$ cat config.mk
export PLATFORM = ihp-sg13g2
export DESIGN_NAME = muldiv_ctrl
export DESIGN_NICKNAME = d
export VERILOG_FILES = /design/src/rtl/muldiv_ctrl.sv
export SDC_FILE = /design/constraint.sdc
export NUM_CORES = 1
export LEC_CHECK = 0
export BUFFER_PORTS_ARGS = -buffer_cell sg13g2_buf_2
export CAP_MARGIN = 10
export CORE_ASPECT_RATIO = 0.75
export CORE_MARGIN = 20
export CORE_UTILIZATION = 43
export CTS_BUF_LIST = sg13g2_buf_2
export DETAILED_ROUTE_END_ITERATION = 6
export PLACE_DENSITY = 0.65
export SYNTH_ARGS = -nofsm -noshare
export SYNTH_HDL_FRONTEND = slang
export SYNTH_SLANG_ARGS = --single-unit
$ cat constraint.sdc
create_clock -name clk -period 3.3 [get_ports clk]
set_clock_uncertainty 0.1 [all_clocks]
set_input_delay 0.66 -clock clk [delete_from_list [all_inputs] [get_ports clk]]
set_output_delay 0.66 -clock clk [all_outputs]
set_load 0.1 [all_outputs]
$ cat src/rtl/muldiv_ctrl.sv
// muldiv_ctrl: iterative MULT/MULTU/DIV/DIVU sequencer that owns the HI/LO pair.
// It also services MFHI/MFLO/MTHI/MTLO and stalls HI/LO users while an operation is in flight.
// Optional build macro MULDIV_FAST_MUL_EN: multiplies use a single-cycle
// combinational multiplier and go straight from IDLE to ADJ.
`timescale 1ns/1ps
module muldiv_ctrl #(
  parameter int XLEN = 32
) (
  input  logic            clk,
  input  logic            reset,
  input  logic            valid_i,
  input  logic [5:0]      op_i,
  input  logic [5:0]      funct_i,
  input  logic [XLEN-1:0] rs_data_i,
  input  logic [XLEN-1:0] rt_data_i,
  output logic [XLEN-1:0] hi_o,
  output logic [XLEN-1:0] lo_o,
  output logic            busy_o,
  output logic            stall_o,
  output logic            done_o,
  output logic            div_zero_o
);

  localparam int CW = $clog2(XLEN);

  typedef enum logic [1:0] {IDLE = 2'd0, CALC = 2'd1, ADJ = 2'd2} state_t;

  state_t            state_reg;
  logic [CW-1:0]     count_reg;
  // Multiply: {partial product upper, multiplier shifting out}.
  // Divide: {remainder, dividend shifting into quotient}.
  logic [2*XLEN-1:0] acc_reg;
  logic [XLEN-1:0]   opnd_reg;    // multiplicand or divisor magnitude
  logic [XLEN-1:0]   rs_raw_reg;  // raw dividend, returned in HI on divide-by-zero
  logic              is_div_reg;
  logic              neg_lo_reg;  // negate product / quotient
  logic              neg_hi_reg;  // negate remainder (sign of dividend)
  logic              dz_reg;

  // Instruction decode
  logic            is_special, start, hilo_acc, is_signed, is_div_op;
  logic            rs_neg, rt_neg;
  logic [XLEN-1:0] rs_mag, rt_mag;

  assign is_special = valid_i && (op_i == 6'h00);
  assign start      = is_special && (funct_i[5:2] == 4'b0110);  // 0x18..0x1B
  assign hilo_acc   = is_special && (funct_i[5:2] == 4'b0100);  // 0x10..0x13
  assign is_signed  = ~funct_i[0];
  assign is_div_op  = funct_i[1];
  assign rs_neg     = is_signed & rs_data_i[XLEN-1];
  assign rt_neg     = is_signed & rt_data_i[XLEN-1];
  assign rs_mag     = rs_neg ? -rs_data_i : rs_data_i;
  assign rt_mag     = rt_neg ? -rt_data_i : rt_data_i;

  assign busy_o  = (state_reg != IDLE);
  assign stall_o = busy_o & (start | hilo_acc);

`ifdef MULDIV_FAST_MUL_EN
  logic [2*XLEN-1:0] fast_prod;
  assign fast_prod = {{XLEN{1'b0}}, rs_mag} * {{XLEN{1'b0}}, rt_mag};
`endif

  // One shift-add (multiply) or restoring shift-subtract (divide) step
  logic [XLEN:0]     mul_sum;
  logic [2*XLEN-1:0] mul_next;
  logic [XLEN:0]     div_shift;
  logic              div_ge;
  logic [XLEN-1:0]   div_diff;
  logic [2*XLEN-1:0] div_next;

  always_comb begin
    mul_sum   = {1'b0, acc_reg[2*XLEN-1:XLEN]} + (acc_reg[0] ? {1'b0, opnd_reg} : {(XLEN+1){1'b0}});
    mul_next  = {mul_sum, acc_reg[XLEN-1:1]};
    div_shift = {acc_reg[2*XLEN-1:XLEN], acc_reg[XLEN-1]};
    div_ge    = (div_shift >= {1'b0, opnd_reg});
    // When div_ge holds the true difference is below the divisor, so XLEN bits suffice.
    div_diff  = div_shift[XLEN-1:0] - opnd_reg;
    div_next  = div_ge ? {div_diff, acc_reg[XLEN-2:0], 1'b1}
                       : {div_shift[XLEN-1:0], acc_reg[XLEN-2:0], 1'b0};
  end

  // Final sign fix-up and HI/LO selection written in ADJ
  logic [2*XLEN-1:0] mul_res;
  logic [XLEN-1:0]   adj_hi, adj_lo;

  always_comb begin
    mul_res = neg_lo_reg ? -acc_reg : acc_reg;
    adj_hi  = mul_res[2*XLEN-1:XLEN];
    adj_lo  = mul_res[XLEN-1:0];
    if (dz_reg) begin
      adj_hi = rs_raw_reg;
      adj_lo = {XLEN{1'b1}};
    end else if (is_div_reg) begin
      adj_hi = neg_hi_reg ? -acc_reg[2*XLEN-1:XLEN] : acc_reg[2*XLEN-1:XLEN];
      adj_lo = neg_lo_reg ? -acc_reg[XLEN-1:0] : acc_reg[XLEN-1:0];
    end
  end

  // Sequencer FSM with HI/LO and pulse outputs registered
  always_ff @(posedge clk) begin
    if (reset) begin
      state_reg  <= IDLE;
      count_reg  <= '0;
      acc_reg    <= '0;
      opnd_reg   <= '0;
      rs_raw_reg <= '0;
      is_div_reg <= 1'b0;
      neg_lo_reg <= 1'b0;
      neg_hi_reg <= 1'b0;
      dz_reg     <= 1'b0;
      hi_o       <= '0;
      lo_o       <= '0;
      done_o     <= 1'b0;
      div_zero_o <= 1'b0;
    end else begin
      done_o     <= 1'b0;
      div_zero_o <= 1'b0;
      case (state_reg)
        IDLE: begin
          if (start) begin
            opnd_reg   <= is_div_op ? rt_mag : rs_mag;
            acc_reg    <= {{XLEN{1'b0}}, (is_div_op ? rs_mag : rt_mag)};
            rs_raw_reg <= rs_data_i;
            is_div_reg <= is_div_op;
            neg_lo_reg <= rs_neg ^ rt_neg;
            neg_hi_reg <= rs_neg;
            dz_reg     <= is_div_op && (rt_data_i == '0);
            count_reg  <= '0;
            if (is_div_op && (rt_data_i == '0)) begin
              state_reg <= ADJ;
            end
`ifdef MULDIV_FAST_MUL_EN
            else if (!is_div_op) begin
              acc_reg   <= fast_prod;
              state_reg <= ADJ;
            end
`endif
            else begin
              state_reg <= CALC;
            end
          end else if (is_special && (funct_i == 6'h11)) begin
            hi_o <= rs_data_i;
          end else if (is_special && (funct_i == 6'h13)) begin
            lo_o <= rs_data_i;
          end
        end
        CALC: begin
          acc_reg   <= is_div_reg ? div_next : mul_next;
          count_reg <= count_reg + 1'b1;
          if (count_reg == CW'(XLEN-1)) begin
            state_reg <= ADJ;
          end
        end
        ADJ: begin
          hi_o       <= adj_hi;
          lo_o       <= adj_lo;
          done_o     <= 1'b1;
          div_zero_o <= dz_reg;
          state_reg  <= IDLE;
        end
        default: state_reg <= IDLE;
      endcase
    end
  end

endmodule

==> results of run 1 <==
==> layer usage <==
layer / track usage / vias up / wire length, µm
Metal3: 0.216 / 996 / 47700
Metal5: 0.000464 / - / 295
Metal2: 0.267 / 9598 / 44700
Metal1: - / 9951 / -
Metal4: 0.00469 / 33 / 6120
==> repair_timing <==
action | in CTS | in global routing
setup buffers | 5 | 36
cloned | 0 | 0
setup endpoints to repair | 12 | 59
hold endpoints to repair | 0 | 0
resized for setup | 8 | 135
pin swaps | 13 | 84
==> cell usage after synthesis, drive strengths merged <==
master  instances  area, µm²
nand2b         63        582
a21o           36        457
a21oi         232       2120
nor3           77        749
and2           35        318
and3            7       88.9
xnor2         156       2260
xor2           80       1160
nor4           36        446
nand4          27        294
or2            30        272
nand3b          7       88.9
dfrbpq        205      10000
buf           351       2810
a22oi          52        564
nand3          63        572
nand2         359       2610
inv            75        408
a221oi         67        973
or3             7       88.9
mux2           75       1360
o21ai         286       2590
or4            11        160
nor2b          45        415
and4            5       72.6
nor2          284       2060
tiehi           1       7.26
==> area by class of cell <==
class / count / area [µm²] / area share
clock inverter: 29 / 167 / 0.00431
tie: 205 / 1490 / 0.0384
timing repair buffer: 593 / 5260 / 0.136
inverter: 75 / 419 / 0.0108
multi-input combinational: 2040 / 20700 / 0.535
clock buffer: 65 / 590 / 0.0152
sequential: 205 / 10100 / 0.260
==> tightest hold or removal path, delay by kind of cell (launching register included) <==
kind	cells	cell delay [ns]
and+or+nand+nor	1	0.04
AOI/OAI and AO/OA	1	0.05
DFF	1	0.19
==> kinds of logic after synthesis <==
kind of cell | Yosys count
AND/OR/NAND/NOR | 1056
AO/OA/AOI/OAI | 673
buffers and inverters | 426
XOR/XNOR | 236
flip-flops | 205
multiplexers | 75
other | 1
==> power by group through the flow <==
stage / clock network (mW) / registers [mW] / logic [mW]
2_1_floorplan: 0 / 3.40 / 0.201
3_3_place_gp: 0 / 3.40 / 0.327
4_1_cts: 1.13 / 3.33 / 0.331
6_report: 1.16 / 3.33 / 0.351
5_1_grt: 1.26 / 3.33 / 0.374
3_5_place_dp: 0 / 3.40 / 0.329
==> through the flow <==
| step | power (mW) | setup slack [ns] | hold slack (ns) |
|---|---|---|---|
| floorplan | 3.60 | 0.00852 | 0.176 |
| global route | 4.96 | -0.123 | 0.222 |
| detailed placement | 3.73 | -0.0763 | 0.194 |
| finish | 4.84 | 0.0418 | 0.212 |
| global placement | 3.72 | 0.0482 | 0.188 |
| CTS | 4.80 | 0.00317 | 0.212 |
==> worst max-delay path by stage <==
| stage | startpoint | end | slack (ns) | depth (start not counted) |
|---|---|---|---|---|
| 2_1_floorplan | rs_data_i[0] | acc_reg[31]$_SDFFE_PP0P_ | 0.009 | 23 |
| 3_3_place_gp | acc_reg[0]$_SDFFE_PP0P_ | hi_o[29]$_SDFFE_PP0P_ | 0.05 | 19 |
| 3_5_place_dp | acc_reg[0]$_SDFFE_PP0P_ | acc_reg[63]$_SDFFE_PP0P_ | -0.08 | 22 |
| 4_1_cts | acc_reg[0]$_SDFFE_PP0P_ | acc_reg[63]$_SDFFE_PP0P_ | 0.003 | 23 |
| 5_1_grt | opnd_reg[1]$_SDFFE_PP0P_ | acc_reg[63]$_SDFFE_PP0P_ | -0.12 | 22 |
| 6_report | opnd_reg[1]$_SDFFE_PP0P_ | acc_reg[63]$_SDFFE_PP0P_ | 0.04 | 22 |
==> metrics.md, run 1 <==
| Metric | Value |
|---|---|
| Cell count after placement | 3080 |
| Die footprint | 0.102 mm² |
| Source of the worst register-to-register timing path | opnd_reg[1]$_SDFFE_PP0P_ |
| Standard cell area after detailed placement | 0.0368 mm² |
| Max FFs per register | 64 |
| Power density normalized to cell area | 125 mW/mm² |
| Area of the mapped netlist | 0.0336 mm² |
| Worst-case clock buffer depth | 3 |
| Y dimension of the die | 282 µm |
| Launch point of the worst hold path | rs_raw_reg[8]$_SDFFE_PP0P_ |
| HPWL after detailed placement | 79.6 mm |
| Worst hold path class | reg2reg |
| Total clock buffers created by CTS | 58 |
| Top-level port count | 147 |
| Category of the critical setup timing path | reg2reg |
| Simple logic cell fraction of the synthesized area | 0.263 |
| Final antenna-violating net count | 0 |
| Sequential share of the synthesized area | 0.299 |
| Maximum single-stage delay on the critical path | 0.22 ns |
| Routed length per placed instance | 30.8 µm |
| Share of the synthesized netlist area taken by xor and xnor gates | 0.102 |
| Global-route wire length before repair | 145 mm |
| Die boundary width | 363 µm |
| Clock power frac | 0.239 |
| CP Capture Type | flip-flop |
| Critical path startpoint category | flip-flop |
| Clock tree sinks | 205 |
| Clk Latency, worst-skew pair | 0.55 ns |
| Final routed wirelength across all metal layers | 98.8 mm |
| Post-route core utilization | 0.505 |
| Number of port buffers | 146 |
| Final Setup Violations | 0 |
| Gate power share | 0.072 |
| Hold-fix buffers at CTS | 0 |
| Worst min-delay path endpoint | rs_raw_reg[8]$_SDFFE_PP0P_ |
| Period Utilization, post-route | 0.987 |
| Hold Crit Depth | 2 |
| Worst Tran Pin Value | 0.626 ns |
| Compound-gate portion of the synthesized area | 0.200 |
| Number of standard cells after synthesis | 2672 |
| Max stage delay cell, worst path | sg13g2_dfrbpq_2 |
| Number of maximum-capacitance constraint violations | 0 |
| Fraction of synthesized area in multiplexers | 0.0405 |
| Outcome | finished clean |
| Number of buffers and inverters on the critical path | 4 |
| Internal | 3.86 mW |
| Global-route congestion overflow total | 0 |
| Diodes inserted | 0 |
| Max-fanout violation count | 0 |
| Proportion of layout cells with a drive suffix above 1 | 0.121 |
| Dominant combinational cell family by area after synthesis | simple AND/OR/NAND/NOR gates |
| Relative slew slack | 0.750 |
| Fraction of power spent switching nets | 0.202 |
| Reg-to-reg setup timing slack | 0.04 ns |
| Number of max-slew violations in the final report | 0 |
| P&R area growth vs syn | 15.3% |
| Unrepaired setup endpoints after global routing | yes |
| Largest net degree at the start of global routing | 9 |
| Starting Density | 0.438 |
| Vias per cell | 6.41 |
| FF+latch count, synth | 205 |
| Endpoint required time on the critical path | 3.60 ns |
| Worst r2r path cells | 22 |
| Nets | 3257 |
| Unique cell type count in the Yosys netlist | 36 |
| Capture instance of the worst register-to-register path | acc_reg[63]$_SDFFE_PP0P_ |
| Sequential fraction of design power | 0.688 |
| Residual DRC | 0 |
| Floorplan row count | 63 |
| Switching pwr | 0.979 mW |
| Ordered list of cells on the worst path | a22oi_1 -> o21ai_1 -> a221oi_1 -> or4_1 -> a221oi_1 -> buf_2 -> nor4_2 -> o21ai_1 -> a221oi_1 -> buf_2 -> nor3_2 -> o21ai_1 -> buf_1 -> a21oi_2 -> a221oi_1 -> nand4_1 -> buf_2 -> a221oi_1 -> nor4_2 -> nor2_1 -> a221oi_1 -> a21o_1 |
| Lkg Pwr | 2520 nW |
| Average instance area after synthesis | 12.6 µm² |
| Final hold violations | 0 |
| Setup tns final | 0 ns |
| Non-filler cells, final | 3212 |
| Min Clock Period, post-route | 3.26 ns |
| Number of antenna violations at the first check in global routing | 1 |
| Cell at the root of the clock tree | sg13g2_buf_2 |
| Count of filler cells inserted in the layout | 4667 |
| Top library cells by usage in the layout, fill and taps aside | sg13g2_buf_1 (382), sg13g2_nand2_1 (342), sg13g2_o21ai_1 (286), sg13g2_nor2_1 (266), sg13g2_buf_2 (241) |
| Category of cells accounting for the largest share of critical-path delay | compound AO/OA/AOI/OAI gates |
| Most frequent cell on the critical path | sg13g2_a221oi_1 |
| Core area | 0.0767 mm² |
| Vias in the first global route | 19600 |
| Inserted tap cell count | 0 |
| TritonCTS clock tree | built |
| Placer congestion estimate | 0.536 |
| Highest fanout seen on the critical path | 5 |
| Initial DRC Count | 1494 |
| Achievable Freq | 307 MHz |
| Commonest non-fill, non-tap cell in the layout | sg13g2_buf_1 |
| Total number of vias | 20600 |
| Crit path arrival time | 3.56 ns |
| Clock edge transition at the registers on the reported setup and hold paths | 0.06 ns |
| Number of warnings printed during yosys synthesis | 1 |
| Overall routing resource usage | 0.121 |
| H-tree lvl count | 3 |
| Layout Cell Area excl Fill | 0.0387 mm² |
| Worst VDD drop | 0.00854 V |
| First drt pass iteration count | 5 |
Note: power is estimated with default switching activity, not from simulation.
==> run 2, diff against run 1 <==
--- a/config.mk
+++ b/config.mk
@@ -5,14 +5,15 @@
 export SDC_FILE = /design/constraint.sdc
 export NUM_CORES = 1
 export LEC_CHECK = 0
+export ABC_AREA = 1
 export BUFFER_PORTS_ARGS = -buffer_cell sg13g2_buf_2
 export CAP_MARGIN = 10
 export CORE_ASPECT_RATIO = 0.75
 export CORE_MARGIN = 20
-export CORE_UTILIZATION = 43
+export CORE_UTILIZATION = 35
 export CTS_BUF_LIST = sg13g2_buf_2
 export DETAILED_ROUTE_END_ITERATION = 6
-export PLACE_DENSITY = 0.65
+export PLACE_DENSITY = 0.55
 export SYNTH_ARGS = -nofsm -noshare
 export SYNTH_HDL_FRONTEND = slang
 export SYNTH_SLANG_ARGS = --single-unit
==> metrics.md, run 2 <==
| Metric | Value |
|---|---|
| Outcome | finished with violations |
| Failing checks | negative setup slack |
| Die footprint | 0.111 mm² |
| Min Clock Period, post-route | 4.08 ns |
| Core area | 0.0842 mm² |
| Logic depth of the worst path, buffers included | 47 |
| Proportion of layout cells with a drive suffix above 1 | 0.143 |
| Number of antenna violations at the first check in global routing | 1 |
| Placer congestion estimate | 0.513 |
| Worst Tran Pin Value | 0.590 ns |
| Count of filler cells inserted in the layout | 5321 |
| FF+latch count, synth | 205 |
| Vias per cell | 5.82 |
| Worst-case clock buffer depth | 3 |
| Crit path arrival time | 4.41 ns |
| Floorplan row count | 66 |
| P&R area growth vs syn | 34.4% |
| Number of port buffers | 146 |
| Switching pwr | 0.955 mW |
| Worst hold slack after final layout | 0.197 ns |
| Critical path startpoint category | flip-flop |
| Amount of wire on Metal3 after detailed routing | 44.0 mm |
| Number of maximum-capacitance constraint violations | 0 |
| Overall routing resource usage | 0.112 |
| Global-route congestion overflow total | 0 |
| Top cells by area, synth | sg13g2_dfrbpq_1 (34%), sg13g2_a21oi_1 (10%), sg13g2_o21ai_1 (9.1%) |
| Top library cells by usage in the layout, fill and taps aside | sg13g2_buf_1 (907), sg13g2_o21ai_1 (301), sg13g2_a21oi_1 (289), sg13g2_inv_1 (267), sg13g2_nand2_1 (244) |
| Highest routing layer actually used | Metal5 |
| Clock edge transition at the registers on the reported setup and hold paths | 0.07 ns |
| Max-fanout violation count | 0 |
| Inserted tap cell count | 0 |
| Starting Density | 0.356 |
| Hold Crit Depth | 2 |
| Worst VDD drop | 0.00243 V |
| Period Utilization, post-route | 1.24 |
| Power Total | 4.82 mW |
| Most frequent cell on the critical path | sg13g2_buf_1 |
| Category of the critical setup timing path | reg2reg |
| Top cells by instance count after synthesis | sg13g2_a21oi_1 (345), sg13g2_nand2_1 (316), sg13g2_o21ai_1 (301), sg13g2_inv_1 (261), sg13g2_nor2_1 (244) |
| Relative slew slack | 0.765 |
| Unrepaired setup endpoints after global routing | yes |
| Top-level port count | 147 |
| Number of buffers and inverters on the critical path | 26 |
| Post-route core utilization | 0.479 |
| Initial DRC Count | 1347 |
| Final Setup Violations | 73 |
| Sequential share of the synthesized area | 0.335 |
| First drt pass iteration count | 5 |
| Fraction of power spent switching nets | 0.198 |
| Hold-fix buffers at CTS | 0 |
| Power density normalized to cell area | 120 mW/mm² |
| Category of cells accounting for the largest share of critical-path delay | buffers and inverters |
| Main synth FF type | sg13g2_dfrbpq_1 |
| CP Capture Type | flip-flop |
| Max FFs per register | 64 |
| Area share of the largest cell type after synthesis | 0.335 |
| Cell count after placement | 3163 |
| Area of the mapped netlist | 0.0300 mm² |
| Sequential fraction of design power | 0.691 |
| Global-route wire length before repair | 145 mm |
| Clock tree sinks | 205 |
| Total clock buffers created by CTS | 59 |
| Worst-case setup margin in the final layout | -0.783 ns |
| Die boundary width | 378 µm |
| Sum of Metal4 wire segment lengths after detailed routing | 8.16 mm |
| Endpoint required time on the critical path | 3.63 ns |
| Standard cell area after detailed placement | 0.0351 mm² |
| HPWL after detailed placement | 73.6 mm |
| Residual DRC | 0 |
| Worst hold path class | reg2reg |
| Routed length per placed instance | 27.0 µm |
| Number of max-slew violations in the final report | 0 |
| Number of standard cells after synthesis | 2502 |
| Y dimension of the die | 293 µm |
| Lkg Pwr | 2890 nW |
| Number of warnings printed during yosys synthesis | 1 |
| Diodes inserted | 0 |
| Final antenna-violating net count | 0 |
| H-tree lvl count | 3 |
| Total number of vias | 21500 |
| Clock power frac | 0.238 |
| Gate power share | 0.070 |
| Cell at the root of the clock tree | sg13g2_buf_2 |
| Setup tns final | -28.83 ns |
| Unique cell type count in the Yosys netlist | 36 |
| Maximum single-stage delay on the critical path | 0.20 ns |
| Vias in the first global route | 20500 |
| Average instance area after synthesis | 12.0 µm² |
| Wl on Metal2 | 47.6 mm |
| Final hold violations | 0 |
| Final routed wirelength across all metal layers | 99.9 mm |
| Layout Cell Area excl Fill | 0.0403 mm² |
| Largest net degree at the start of global routing | 9 |
| Commonest non-fill, non-tap cell in the layout | sg13g2_buf_1 |
| TritonCTS clock tree | built |
| Non-filler cells, final | 3695 |
| Highest fanout seen on the critical path | 2 |
| Achievable Freq | 245 MHz |
| Internal | 3.86 mW |
| Max stage delay cell, worst path | sg13g2_dfrbpq_2 |
| Nets | 3741 |
| Dominant cell by count in the synthesized netlist | sg13g2_a21oi_1 |
| Placement Setup Slack | -0.554 ns |
| Clk Latency, worst-skew pair | 0.54 ns |
| Worst r2r path cells | 47 |
| Top cell type by total area after synthesis | sg13g2_dfrbpq_1 |
-- run 2: what timing repair did --
item / in CTS / in global routing
pin swaps: 42 / 111
endpoints found under the setup margin: 68 / 85
setup buffers: 445 / 147
resized for setup: 95 / 156
-- run 2: worst paths after layout --
| path | end | slack (ns) | startpoint |
|---|---|---|---|
| max | acc_reg[45]$_SDFFE_PP0P_ | -0.78 | opnd_reg[0]$_SDFFE_PP0P_ |
| max reg2reg | acc_reg[45]$_SDFFE_PP0P_ | -0.78 | opnd_reg[0]$_SDFFE_PP0P_ |
| min reg2reg | count_reg[3]$_SDFFE_PP0P_ | 0.20 | count_reg[3]$_SDFFE_PP0P_ |
| min | count_reg[3]$_SDFFE_PP0P_ | 0.20 | count_reg[3]$_SDFFE_PP0P_ |
-- run 2: layout make-up --
| cell class | count | area, µm² | share of cell area |
|---|---|---|---|
| multi-input combinational | 1802 | 17300 | 0.430 |
| sequential | 205 | 10100 | 0.250 |
| timing repair buffer | 1115 | 9070 | 0.225 |
| inverter | 274 | 1600 | 0.0396 |
| tie | 205 | 1490 | 0.0369 |
| clock buffer | 65 | 590 | 0.0146 |
| clock inverter | 29 | 165 | 0.00410 |
-- run 2: logic make-up (layout without fill, tap and decap cells) --
logic type,Yosys count,after routing,synth area share
muxes,1,1,0.000605
xor gates and xnor gates,114,114,0.0552
and+or+nand+nor,922,922,0.252
other,1,205,0.000242
DFF,205,205,0.335
AOI/OAI and AO/OA,765,765,0.244
buffers and inverters,494,1483,0.112
-- run 2: worst reg2reg max path, delay by kind of cell, from the launching register on --
family,cells,stage delay [ns]
buffers and inverters,26,1.90
and+or+nand+nor,17,1.45
AOI/OAI and AO/OA,4,0.36
DFF,1,0.20
-- run 2: per-layer routing --
metal / vias up / track usage
Metal5: - / 0
Metal4: 31 / 0.0159
Metal3: 1067 / 0.183
Metal2: 9787 / 0.261
Metal1: 10600 / -
-- run 2: power by group through the flow --
stage | clock network (mW) | logic (mW) | registers, mW
after detailed placement | 0 | 0.312 | 3.40
after CTS | 1.14 | 0.323 | 3.33
after global placement | 0 | 0.310 | 3.40
after floorplan | 0 | 0.180 | 3.40
after global routing | 1.27 | 0.373 | 3.33
final | 1.15 | 0.339 | 3.33
